==> config.mk <==
export PLATFORM = ihp-sg13g2
export DESIGN_NAME = xg_video_timing
export DESIGN_NICKNAME = d
export VERILOG_FILES = /design/src/rtl/xg_pkg.sv /design/src/rtl/xg_delay_line.sv /design/src/rtl/xg_video_timing.sv
export SDC_FILE = /design/constraint.sdc
export NUM_CORES = 1
export LEC_CHECK = 0
export BUFFER_PORTS_ARGS = -buffer_cell sg13g2_buf_4
export CAP_MARGIN = 10
export CELL_PAD_IN_SITES_DETAIL_PLACEMENT = 0
export CELL_PAD_IN_SITES_GLOBAL_PLACEMENT = 1
export CORE_ASPECT_RATIO = 1.2
export CORE_MARGIN = 20
export CORE_UTILIZATION = 45
export DETAILED_ROUTE_END_ITERATION = 10
export GPL_TIMING_DRIVEN = 0
export HOLD_SLACK_MARGIN = 0.1
export PLACE_DENSITY = 0.84
export SETUP_SLACK_MARGIN = 0.1
export SLEW_MARGIN = 40
export SYNTH_ARGS = -nofsm -noshare
export SYNTH_HDL_FRONTEND = slang
export SYNTH_HIERARCHICAL = 1
export SYNTH_SLANG_ARGS = --single-unit
==> constraint.sdc <==
create_clock -name clk_25 -period 1.5 [get_ports clk_25]
set_input_delay 0.15 -clock clk_25 [delete_from_list [all_inputs] [get_ports clk_25]]
set_output_delay 0.15 -clock clk_25 [all_outputs]
set_load 0.03 [all_outputs]
==> src/rtl/xg_pkg.sv <==
// Shared XenonGecko video definitions: 640x480@60 raster defaults, TMDS
// control codes and the beam position type.
package xg_pkg;

  localparam int XG_H_ACTIVE   = 640;
  localparam int XG_H_FP       = 16;
  localparam int XG_H_SYNC     = 96;
  localparam int XG_H_BP       = 48;
  localparam int XG_V_ACTIVE   = 480;
  localparam int XG_V_FP       = 10;
  localparam int XG_V_SYNC     = 2;
  localparam int XG_V_BP       = 33;
  localparam int XG_DRAW_DELAY = 8;
  localparam int XG_TILE_H     = 8;
  localparam int XG_ROW_STRIDE = 80;
  localparam int XG_BASE_W     = 13;

  // Control-period symbols sent by the TMDS encoder, indexed by {c1, c0}.
  localparam logic [9:0] XG_TMDS_CTRL_00 = 10'b1101010100;
  localparam logic [9:0] XG_TMDS_CTRL_01 = 10'b0010101011;
  localparam logic [9:0] XG_TMDS_CTRL_10 = 10'b0101010100;
  localparam logic [9:0] XG_TMDS_CTRL_11 = 10'b1010101011;

  typedef struct packed {
    logic [9:0] col;
    logic [9:0] line;
  } xg_beam_t;

endpackage

==> src/rtl/xg_delay_line.sv <==
// Reset-clearable shift register: data_o is data_i delayed DEPTH cycles.
module xg_delay_line
  import xg_pkg::*;
#(
  parameter int WIDTH = 1,
  parameter int DEPTH = 1
) (
  input  logic             clk_25,
  input  logic             rst,
  input  logic [WIDTH-1:0] data_i,
  output logic [WIDTH-1:0] data_o
);

  logic [WIDTH-1:0] stage_q [DEPTH];

  always_ff @(posedge clk_25) begin
    if (rst) begin
      for (int i = 0; i < DEPTH; i++) begin
        stage_q[i] <= '0;
      end
    end else begin
      stage_q[0] <= data_i;
      for (int i = 1; i < DEPTH; i++) begin
        stage_q[i] <= stage_q[i-1];
      end
    end
  end

  assign data_o = stage_q[DEPTH-1];

endmodule

==> src/rtl/xg_video_timing.sv <==
// Raster timing and render sequencing for the XenonGecko video path.
// Optional line interrupt is built when XG_TIMING_LINE_IRQ_EN is defined.
module xg_video_timing
  import xg_pkg::*;
#(
  parameter int   H_ACTIVE   = XG_H_ACTIVE,
  parameter int   H_FP       = XG_H_FP,
  parameter int   H_SYNC     = XG_H_SYNC,
  parameter int   H_BP       = XG_H_BP,
  parameter int   V_ACTIVE   = XG_V_ACTIVE,
  parameter int   V_FP       = XG_V_FP,
  parameter int   V_SYNC     = XG_V_SYNC,
  parameter int   V_BP       = XG_V_BP,
  parameter logic HSYNC_POL  = 1'b0,
  parameter logic VSYNC_POL  = 1'b0,
  parameter int   DRAW_DELAY = XG_DRAW_DELAY,
  parameter int   TILE_H     = XG_TILE_H,
  parameter int   ROW_STRIDE = XG_ROW_STRIDE,
  parameter int   BASE_W     = XG_BASE_W,
  localparam int  H_TOTAL    = H_ACTIVE + H_FP + H_SYNC + H_BP,
  localparam int  V_TOTAL    = V_ACTIVE + V_FP + V_SYNC + V_BP,
  localparam int  CW         = $clog2(H_TOTAL),
  localparam int  LW         = $clog2(V_TOTAL),
  localparam int  TW         = $clog2(TILE_H)
) (
  input  logic              clk_25,
  input  logic              rst,
  input  logic [BASE_W-1:0] frame_base,
`ifdef XG_TIMING_LINE_IRQ_EN
  input  logic [LW-1:0]     line_cmp,
  input  logic              irq_ack,
  output logic              line_irq,
`endif
  output logic [CW-1:0]     col,
  output logic [LW-1:0]     line,
  output logic              render_area,
  output logic              draw_area,
  output logic              vde,
  output logic              draw_hsync,
  output logic              draw_vsync,
  output logic              swap_pattern,
  output logic              swap_attribute,
  output logic [BASE_W-1:0] next_row_base,
  output logic [TW-2:0]     next_line_pair,
  output logic              frame_start
);

  localparam logic [CW-1:0]     COL_LAST  = CW'(H_TOTAL - 1);
  localparam logic [CW-1:0]     COL_ACT   = CW'(H_ACTIVE);
  localparam logic [LW-1:0]     LINE_LAST = LW'(V_TOTAL - 1);
  localparam logic [LW-1:0]     LINE_ACT  = LW'(V_ACTIVE);
  localparam logic [CW:0]       HS_START  = (CW+1)'(H_ACTIVE + H_FP);
  localparam logic [CW:0]       HS_STOP   = (CW+1)'(H_ACTIVE + H_FP + H_SYNC);
  localparam logic [LW:0]       VS_START  = (LW+1)'(V_ACTIVE + V_FP);
  localparam logic [LW:0]       VS_STOP   = (LW+1)'(V_ACTIVE + V_FP + V_SYNC);
  localparam logic [TW-1:0]     TILE_LAST = TW'(TILE_H - 1);
  localparam logic [BASE_W-1:0] STRIDE    = BASE_W'(ROW_STRIDE);

  logic [CW-1:0]     col_q, col_d;
  logic [LW-1:0]     line_q, line_d;
  logic              render_q, render_d;
  logic              hsync_q, hsync_d;
  logic              vsync_q, vsync_d;
  logic              swap_pattern_q, swap_pattern_d;
  logic              swap_attribute_q, swap_attribute_d;
  logic              frame_start_q, frame_start_d;
  logic [BASE_W-1:0] base_q, base_d;
  logic              vde_q;
  logic              line_end_d, frame_last_d, line_vis_d, frame_wrap;
  logic [2:0]        dly_in, dly_out;

  always_comb begin
    col_d  = col_q + 1'b1;
    line_d = line_q;
    if (col_q == COL_LAST) begin
      col_d  = '0;
      line_d = (line_q == LINE_LAST) ? '0 : line_q + 1'b1;
    end
  end

  assign frame_wrap = (col_q == COL_LAST) && (line_q == LINE_LAST);

  // Area and strobe flags are computed from the next beam position so that the
  // registered copies line up with the counters they describe.
  always_comb begin
    line_end_d       = (col_d == COL_LAST);
    frame_last_d     = (line_d == LINE_LAST);
    line_vis_d       = (line_d < LINE_ACT);
    render_d         = (col_d < COL_ACT) && line_vis_d;
    hsync_d          = ({1'b0, col_q} >= HS_START) && ({1'b0, col_q} < HS_STOP);
    vsync_d          = ({1'b0, line_q} >= VS_START) && ({1'b0, line_q} < VS_STOP);
    swap_pattern_d   = line_end_d && ((line_vis_d && line_d[0]) || frame_last_d);
    swap_attribute_d = line_end_d &&
                       ((line_vis_d && (line_d[TW-1:0] == TILE_LAST)) || frame_last_d);
    frame_start_d    = (col_d == '0) && (line_d == '0);
    base_d           = base_q;
    if (swap_attribute_q) begin
      base_d = base_q + STRIDE;
    end
    if (frame_wrap) begin
      base_d = frame_base;
    end
  end

  always_ff @(posedge clk_25) begin
    if (rst) begin
      col_q            <= '0;
      line_q           <= '0;
      render_q         <= 1'b1;
      hsync_q          <= 1'b0;
      vsync_q          <= 1'b0;
      swap_pattern_q   <= 1'b0;
      swap_attribute_q <= 1'b0;
      frame_start_q    <= 1'b0;
      base_q           <= '0;
    end else begin
      col_q            <= col_d;
      line_q           <= line_d;
      render_q         <= render_d;
      hsync_q          <= hsync_d;
      vsync_q          <= vsync_d;
      swap_pattern_q   <= swap_pattern_d;
      swap_attribute_q <= swap_attribute_d;
      frame_start_q    <= frame_start_d;
      base_q           <= base_d;
    end
  end

  // Syncs travel active-high through the pipeline and take their polarity at the output.
  assign dly_in = {render_q, hsync_q, vsync_q};

  xg_delay_line #(
    .WIDTH (3),
    .DEPTH (DRAW_DELAY)
  ) u_draw_dly (
    .clk_25 (clk_25),
    .rst    (rst),
    .data_i (dly_in),
    .data_o (dly_out)
  );

  always_ff @(posedge clk_25) begin
    if (rst) begin
      vde_q <= 1'b0;
    end else begin
      vde_q <= dly_out[2];
    end
  end

`ifdef XG_TIMING_LINE_IRQ_EN
  logic line_irq_q, line_irq_d;

  always_comb begin
    line_irq_d = line_irq_q;
    if (irq_ack) begin
      line_irq_d = 1'b0;
    end
    if ((col_q == COL_ACT) && (line_q == line_cmp)) begin
      line_irq_d = 1'b1;
    end
  end

  always_ff @(posedge clk_25) begin
    if (rst) begin
      line_irq_q <= 1'b0;
    end else begin
      line_irq_q <= line_irq_d;
    end
  end

  assign line_irq = line_irq_q;
`endif

  assign col            = col_q;
  assign line           = line_q;
  assign render_area    = render_q;
  assign draw_area      = dly_out[2];
  assign vde            = vde_q;
  assign draw_hsync     = dly_out[1] ^ ~HSYNC_POL;
  assign draw_vsync     = dly_out[0] ^ ~VSYNC_POL;
  assign swap_pattern   = swap_pattern_q;
  assign swap_attribute = swap_attribute_q;
  assign next_row_base  = base_q;
  assign next_line_pair = line_q[TW-1:1] + 1'b1;
  assign frame_start    = frame_start_q;

endmodule

==> results of run 1 <==
==> cells in the final DEF, fill, tap and decap left out, types with 2 or more instances in the layout <==
cell | Yosys | routed
nor2_1 | 42 | 32
nor2b_1 | 7 | 6
nand2_2 | 0 | 2
nor2b_2 | 20 | 21
and2_2 | 0 | 2
buf_16 | 3 | 6
or4_1 | 2 | 2
xor2_1 | 15 | 15
o21ai_1 | 10 | 10
a21oi_1 | 15 | 12
nand2b_1 | 2 | 2
inv_1 | 8 | 7
nor2_2 | 0 | 10
nor3_2 | 0 | 4
or2_1 | 2 | 2
or3_1 | 2 | 2
dlygate4sd3_1 | 0 | 14
and2_1 | 6 | 4
buf_1 | 9 | 58
tiehi | 2 | 64
xnor2_1 | 9 | 9
nand2_1 | 29 | 27
buf_8 | 3 | 24
a22oi_1 | 2 | 2
dfrbpq_1 | 64 | 55
nor4_1 | 3 | 3
and4_1 | 2 | 2
nand4_1 | 7 | 7
nor3_1 | 13 | 9
a21oi_2 | 0 | 3
buf_2 | 0 | 10
and3_1 | 4 | 3
dfrbpq_2 | 0 | 9
nand3_1 | 16 | 16
buf_4 | 1 | 61
nor4_2 | 2 | 2
==> area by class of cell <==
cell class | instances | area, sq um | area share [%]
Buffer | 16 | 341 | 4.07
Clock buffer | 32 | 501 | 5.98
Inverter | 8 | 45.4 | 0.542
Multi-Input combinational cell | 215 | 2250 | 26.8
Sequential cell | 64 | 3150 | 37.6
Tie cell | 64 | 464 | 5.55
Timing Repair Buffer | 125 | 1620 | 19.4
==> power breakdown <==
| group | internal, mW | switching [mW] |
|---|---|---|
| Sequential | 2.32 | 0.00270 |
| Clock | 0.914 | 0.511 |
| Combinational | 0.0684 | 0.0674 |
| Total | 3.30 | 0.581 |
==> stage by stage <==
| step | area, sq um | worst slack [ps] | util (%) |
|---|---|---|---|
| final | 8370 | 21.0 | 70.2 |
| after global routing | 8370 | -34.4 | 70.2 |
| after CTS | 8110 | 31.7 | 68.0 |
| after detailed placement | 7000 | -380 | 58.7 |
| after global placement | 6900 | -76.0 | 57.9 |
| after floorplan | 6090 | 131 | - |
==> path summary, 6_finish.rpt <==
kind | endpoint | slack (ps) | depth (start not counted)
worst max-delay path | swap_attribute | 20 | 11
worst min-delay path | u_draw_dly/stage_q[4][2] | 260 | 1
worst max register to register | swap_attribute | 20 | 11
worst min register to register | u_draw_dly/stage_q[4][2] | 260 | 1
==> cell families (layout without fill, tap and decap cells) <==
kind of cell	count (synthesis)	after routing	share of synthesized area, %
AOI/OAI and AO/OA	29	29	4.90
xor gates and xnor gates	24	24	6.19
buffers and inverters	24	181	5.86
DFF	64	64	55.7
muxes	2	2	0.677
other	2	64	0.258
and+or+nand+nor	160	160	26.5
==> synthesized netlist by cell type (3+ instances only) <==
library cell	n
dfrbpq_1	64
nor2_1	42
nand2_1	29
nor2b_2	20
nand3_1	16
a21oi_1	15
xor2_1	15
nor3_1	13
o21ai_1	10
buf_1	9
xnor2_1	9
inv_1	8
nand4_1	7
nor2b_1	7
and2_1	6
and3_1	4
buf_16	3
buf_8	3
nor4_1	3
==> sequential cells by signal, indices dropped and copies added (netlist names) <==
name,count
vde,1
swap_pattern,1
col,10
render_area,1
line,10
vsync_q,1
u_draw_dly/stage_q,24
swap_attribute,1
frame_start,1
next_row_base,13
hsync_q,1
==> what timing repair did <==
item	in CTS	in global routing
pin swaps	12	16
gates resized for setup	32	33
setup endpoints to repair	24	22
hold buffers	14	0
endpoints found under the hold margin	22	0
setup buffers	29	13
==> critical path, cell delays in order (launching register included) <==
cell      delay (ps)
dfrbpq_2         190
buf_8             80
buf_16            70
or2_1            130
buf_1             80
nor4_2           130
buf_1            130
buf_2             90
a21o_1           110
a21oi_2           90
or4_1            220
o21ai_1           40
==> metal layers <==
layer,vias to the layer above,part of all wire [%]
Metal1,1425,-
Metal2,1143,58
Metal3,53,39
Metal4,0,2.6
Metal5,-,0
==> results.txt, run 1 <==
Status: finished with violations
Failing checks: max-fanout violations
Area grow syn2layout: 48.7%
CTS buffer count: 17
Metal2 Usage GRT: 18.9%
Dpl cells: 436
Min-delay worst type: flop to flop
CP startpoint: col[5]
Vias in the first global route: 2572
# rows: 31
Clk root buf: buf_4
Core area: 11900 sq um
Clock Latency Late Sink: 330 ps
Reg2reg start: col[5]
Congestion Overflow GR: 0
Port bufs: 56
Die height: 163 um
GRT Metal3 Usage: 9.58%
Distinct cells, synth: 33
Mapped Area: 5630 sq um
Metal2 WL: 6570 um
DRC errors left: 0
Slew HR: 89.6%
Setup crit start kind: flop
Num ports: 58
Clk slew on worst S/H paths: 40 ps
Measured slew at the worst slew-check pin: 261 ps
Fin. max-slew vios: 0
Drt pass-1 iters: 4
Final Routed Wirelength: 11300 um
RSZ-0062 raised after global routing: true
CTS Buffer Depth: 2
Initial antenna violation count: 0
Tap cells: 0
Overall global routing resource usage: 6.85%
Power Dens Cells: 464 nW/um^2
Top cells by area, synth: dfrbpq_1, nor2_1, nor2b_2
Number of DRC violations after detailed-routing iteration 0: 134
Final hold slack: 260 ps
DIE AREA: 23100 sq um
Pins over their fanout limit: 1
Clock sinks: 64
GPL Wtd Cong: 0.496
Metal3 WL: 4470 um
TritonCTS clock tree: built
Setup-failing EPs final: 0
Starting Density: 47.2%
Post-route insts no fill: 524
Hold_sp: u_draw_dly/stage_q[3][2]
Pin count of the biggest net entering global routing: 17
Layout fillers: 573
Critical Path RT: 1700 ps
Final Hold Violating Endpoints: 0
Leakage dissipation: 285 nW
Via density: 5.00
Worst EP arrival: 1680 ps
Syn. warnings: 4
WL Metal4: 294 um
Max cap viols: 0
Area share of the largest cell type after synthesis: 55.7%
Worst Setup Path Type: flop to flop
DR vias: 2621
Mean post-synth cell area: 18.5 sq um
Register area share after synthesis: 55.7%
Metal4 Track Usage GR: 0%
Antenna viol nets, final: 0
Global-route wire length before repair: 17300 um
Diode count: 0
Gate Count Post-Synth: 305
Post-synth top area cell: dfrbpq_1
Post-DP HPWL: 7780 um
CP Capture Type: flop
Tmin final: 1480 ps
Htree depth: 4
Setup tns final: 0 ps
Most used flip-flop cell after synthesis: dfrbpq_1
Peak-usage layer in the global routing report: Metal2
Total power: 3.88 mW
Nets: 526
Die width: 142 um
Worst VDD drop: 3650 uV
Worst Skew: 5.15 ps
Fraction of layout instances using a drive strength above 1: 30.2%
Crit share post-route: 98.6%
Synth Register Bits: 64
Max Clock Freq: 676 MHz
Routed len/inst: 21.6 um
Crit Path Max Fanout: 3
(Power assumes the default switching activity.)
==> inputs of run 2 (changes only) <==
Settings changed: ABC_AREA from default to 1, CORE_UTILIZATION 45 to 44.
==> run 2 against run 1 <==
The flow finishes with violations (max-fanout violations, negative setup slack). Count of clock-buffer cells in the layout is the same. Final cell count rose by 9.9%. Register-to-register slack worse by 110 ps. Hold slack worse by 7.9 ps. Die area up 1.2%. Critical path type unchanged.
==> results.txt, run 2 <==
Status: finished with violations
Failing checks: max-fanout violations, negative setup slack
Fraction of layout instances using a drive strength above 1: 28.3%
Most numerous cell in the Yosys netlist: dfrbpq_1
Top cells by area, synth: dfrbpq_1, inv_1, nand2_1
Drt pass-1 iters: 4
Place WS: -286 ps
Clock sinks: 64
Die height: 164 um
CTS Buffer Depth: 2
Starting Density: 46.5%
Area share of the largest cell type after synthesis: 56.0%
RR Endpoint: line[6]
Via density: 4.86
Htree depth: 4
Final Hold Violating Endpoints: 0
Setup-failing EPs final: 6
Min-delay worst type: flop to flop
Routed len/inst: 20.1 um
Commonest cells after routing, fill and taps aside: buf_1, tiehi, buf_4
Synth Register Bits: 64
Distinct cells, synth: 28
Initial antenna violation count: 0
Vias in the first global route: 2911
# rows: 31
DIE AREA: 23400 sq um
Final WS setup: -91.2 ps
Measured slew at the worst slew-check pin: 244 ps
Dpl cells: 476
CP startpoint: col[3]
Post-layout util: 68.5%
CTS buffer count: 17
Most used flip-flop cell after synthesis: dfrbpq_1
Fin. max-slew vios: 0
Tap cells: 0
Tmin final: 1590 ps
TritonCTS clock tree: built
Post-DP HPWL: 7950 um
Antenna viol nets, final: 0
Congestion Overflow GR: 0
Post-route insts no fill: 576
Diode count: 0
Final Routed Wirelength: 11600 um
Commonest cells in the netlist: dfrbpq_1, inv_1, nand2_1
Max Clock Freq: 628 MHz
Pin count of the biggest net entering global routing: 17
Die width: 143 um
Worst VDD drop: 3600 uV
R2R depth: 15
RSZ-0062 raised after global routing: true
Overall global routing resource usage: 7.27%
Critical Path RT: 1700 ps
Post-synth top area cell: dfrbpq_1
Register area share after synthesis: 56.0%
Slew HR: 90.3%
Setup crit start kind: flop
Hold_sp: u_draw_dly/stage_q[3][2]
Reg with most FFs: u_draw_dly/stage_q
Max cap viols: 0
Global-route wire length before repair: 18700 um
Worst Hold End: u_draw_dly/stage_q[4][2]
Final hold slack: 252 ps
Area grow syn2layout: 47.3%
Gate Count Post-Synth: 350
Clk root buf: buf_4
Worst EP arrival: 1790 ps
R2R setup slack: -90 ps
Crit Path Max Fanout: 4
GPL Wtd Cong: 0.514
Port bufs: 56
Worst Skew: 6.37 ps
Crit share post-route: 106%
Number of DRC violations after detailed-routing iteration 0: 164
Nets: 578
Commonest non-fill, non-tap cell in the layout: buf_1
Leakage dissipation: 291 nW
Max FFs per register: 24
DR vias: 2798
Clock Latency Late Sink: 330 ps
Num ports: 58
Reg2reg start: col[3]
Core area: 12000 sq um
DRC errors left: 0
Worst hold path stage count: 2
Mapped Area: 5600 sq um
Pins over their fanout limit: 1
Power Dens Cells: 469 nW/um^2
Mean post-synth cell area: 16.0 sq um
Clk slew on worst S/H paths: 30 ps
CP Capture Type: flop
Syn. warnings: 4
Worst Setup Path Type: flop to flop
-- run 2: cell count changes after synthesis, sizes merged, moves of 7 or more --
| cell | before | now |
|---|---|---|
| xor2 | 15 | 1 |
| buf | 16 | 8 |
| nor3 | 13 | 21 |
| nor2b | 27 | 7 |
| nor2 | 42 | 64 |
| nand3 | 16 | 9 |
| inv | 8 | 64 |
| nand2 | 29 | 50 |
| xnor2 | 9 | 2 |
-- run 2: critical path, stage by stage, from the launching register on --
cell      delay [ps]
dfrbpq_2         200
nand2_2           60
nor2_2            90
nand3_1          160
nor3_2           180
nand4_1          120
buf_2            120
nand2_2           40
buf_1             70
buf_1             60
buf_1             60
buf_1             60
buf_1             70
buf_1             70
buf_1             70
a21oi_1           50
-- run 2: timing repair --
action | in CTS | in global routing
resized for setup | 23 | 20
setup buffers | 45 | 9
pin swaps | 20 | 14
endpoints found under the setup margin | 21 | 21
endpoints found under the hold margin | 25 | 0
hold buffers | 14 | 0
-- run 2: final cells by class --
cell class	instances	area [sq um]
timing repair buffer	132	1540
buffer	8	174
tie	64	464
clock buffer	32	501
fill	614	3790
sequential	64	3160
multi-input combinational	212	2050
inverter	64	361
-- run 2: stage by stage --
| step | TNS (ps) | power, mW | cell area [sq um] |
|---|---|---|---|
| after floorplan | -83.6 | 2.40 | 6060 |
| after global placement | -1590 | 2.44 | 6880 |
| after detailed placement | -2690 | 2.44 | 6930 |
| after CTS | -12.4 | 3.90 | 8090 |
| after global routing | -1370 | 3.99 | 8240 |
| final | -350 | 3.87 | 8240 |
-- run 2: where the power goes --
| group | switching (mW) | internal (mW) |
|---|---|---|
| sequential | 0.00312 | 2.32 |
| combinational | 0.0654 | 0.0653 |
| clock | 0.503 | 0.914 |
-- run 2: how the worst max path moves through the flow --
| stage | to | slack, ps | cells after the start |
|---|---|---|---|
| after floorplan | swap_attribute | -40 | 13 |
| after global placement | swap_attribute | -310 | 13 |
| after detailed placement | swap_attribute | -290 | 13 |
| after CTS | swap_attribute | -10 | 13 |
| after global routing | swap_attribute | -230 | 14 |
| final | line[6] | -90 | 15 |
-- run 2: cells by family after synthesis --
group / share of synthesized area (%)
simple gates: 26.7
buf+inv: 9.34
compound gates: 6.87
other cells: 0.259
flops: 56.0
xor+xnor: 0.778
-- run 2: per-layer routing --
metal / GRT usage [%] / vias to the layer above / wire length (um)
Metal1: - / 1538 / -
Metal5: 0 / - / 0
Metal3: 10.3 / 61 / 4590
Metal2: 19.9 / 1199 / 6710
Metal4: 0 / 0 / 284
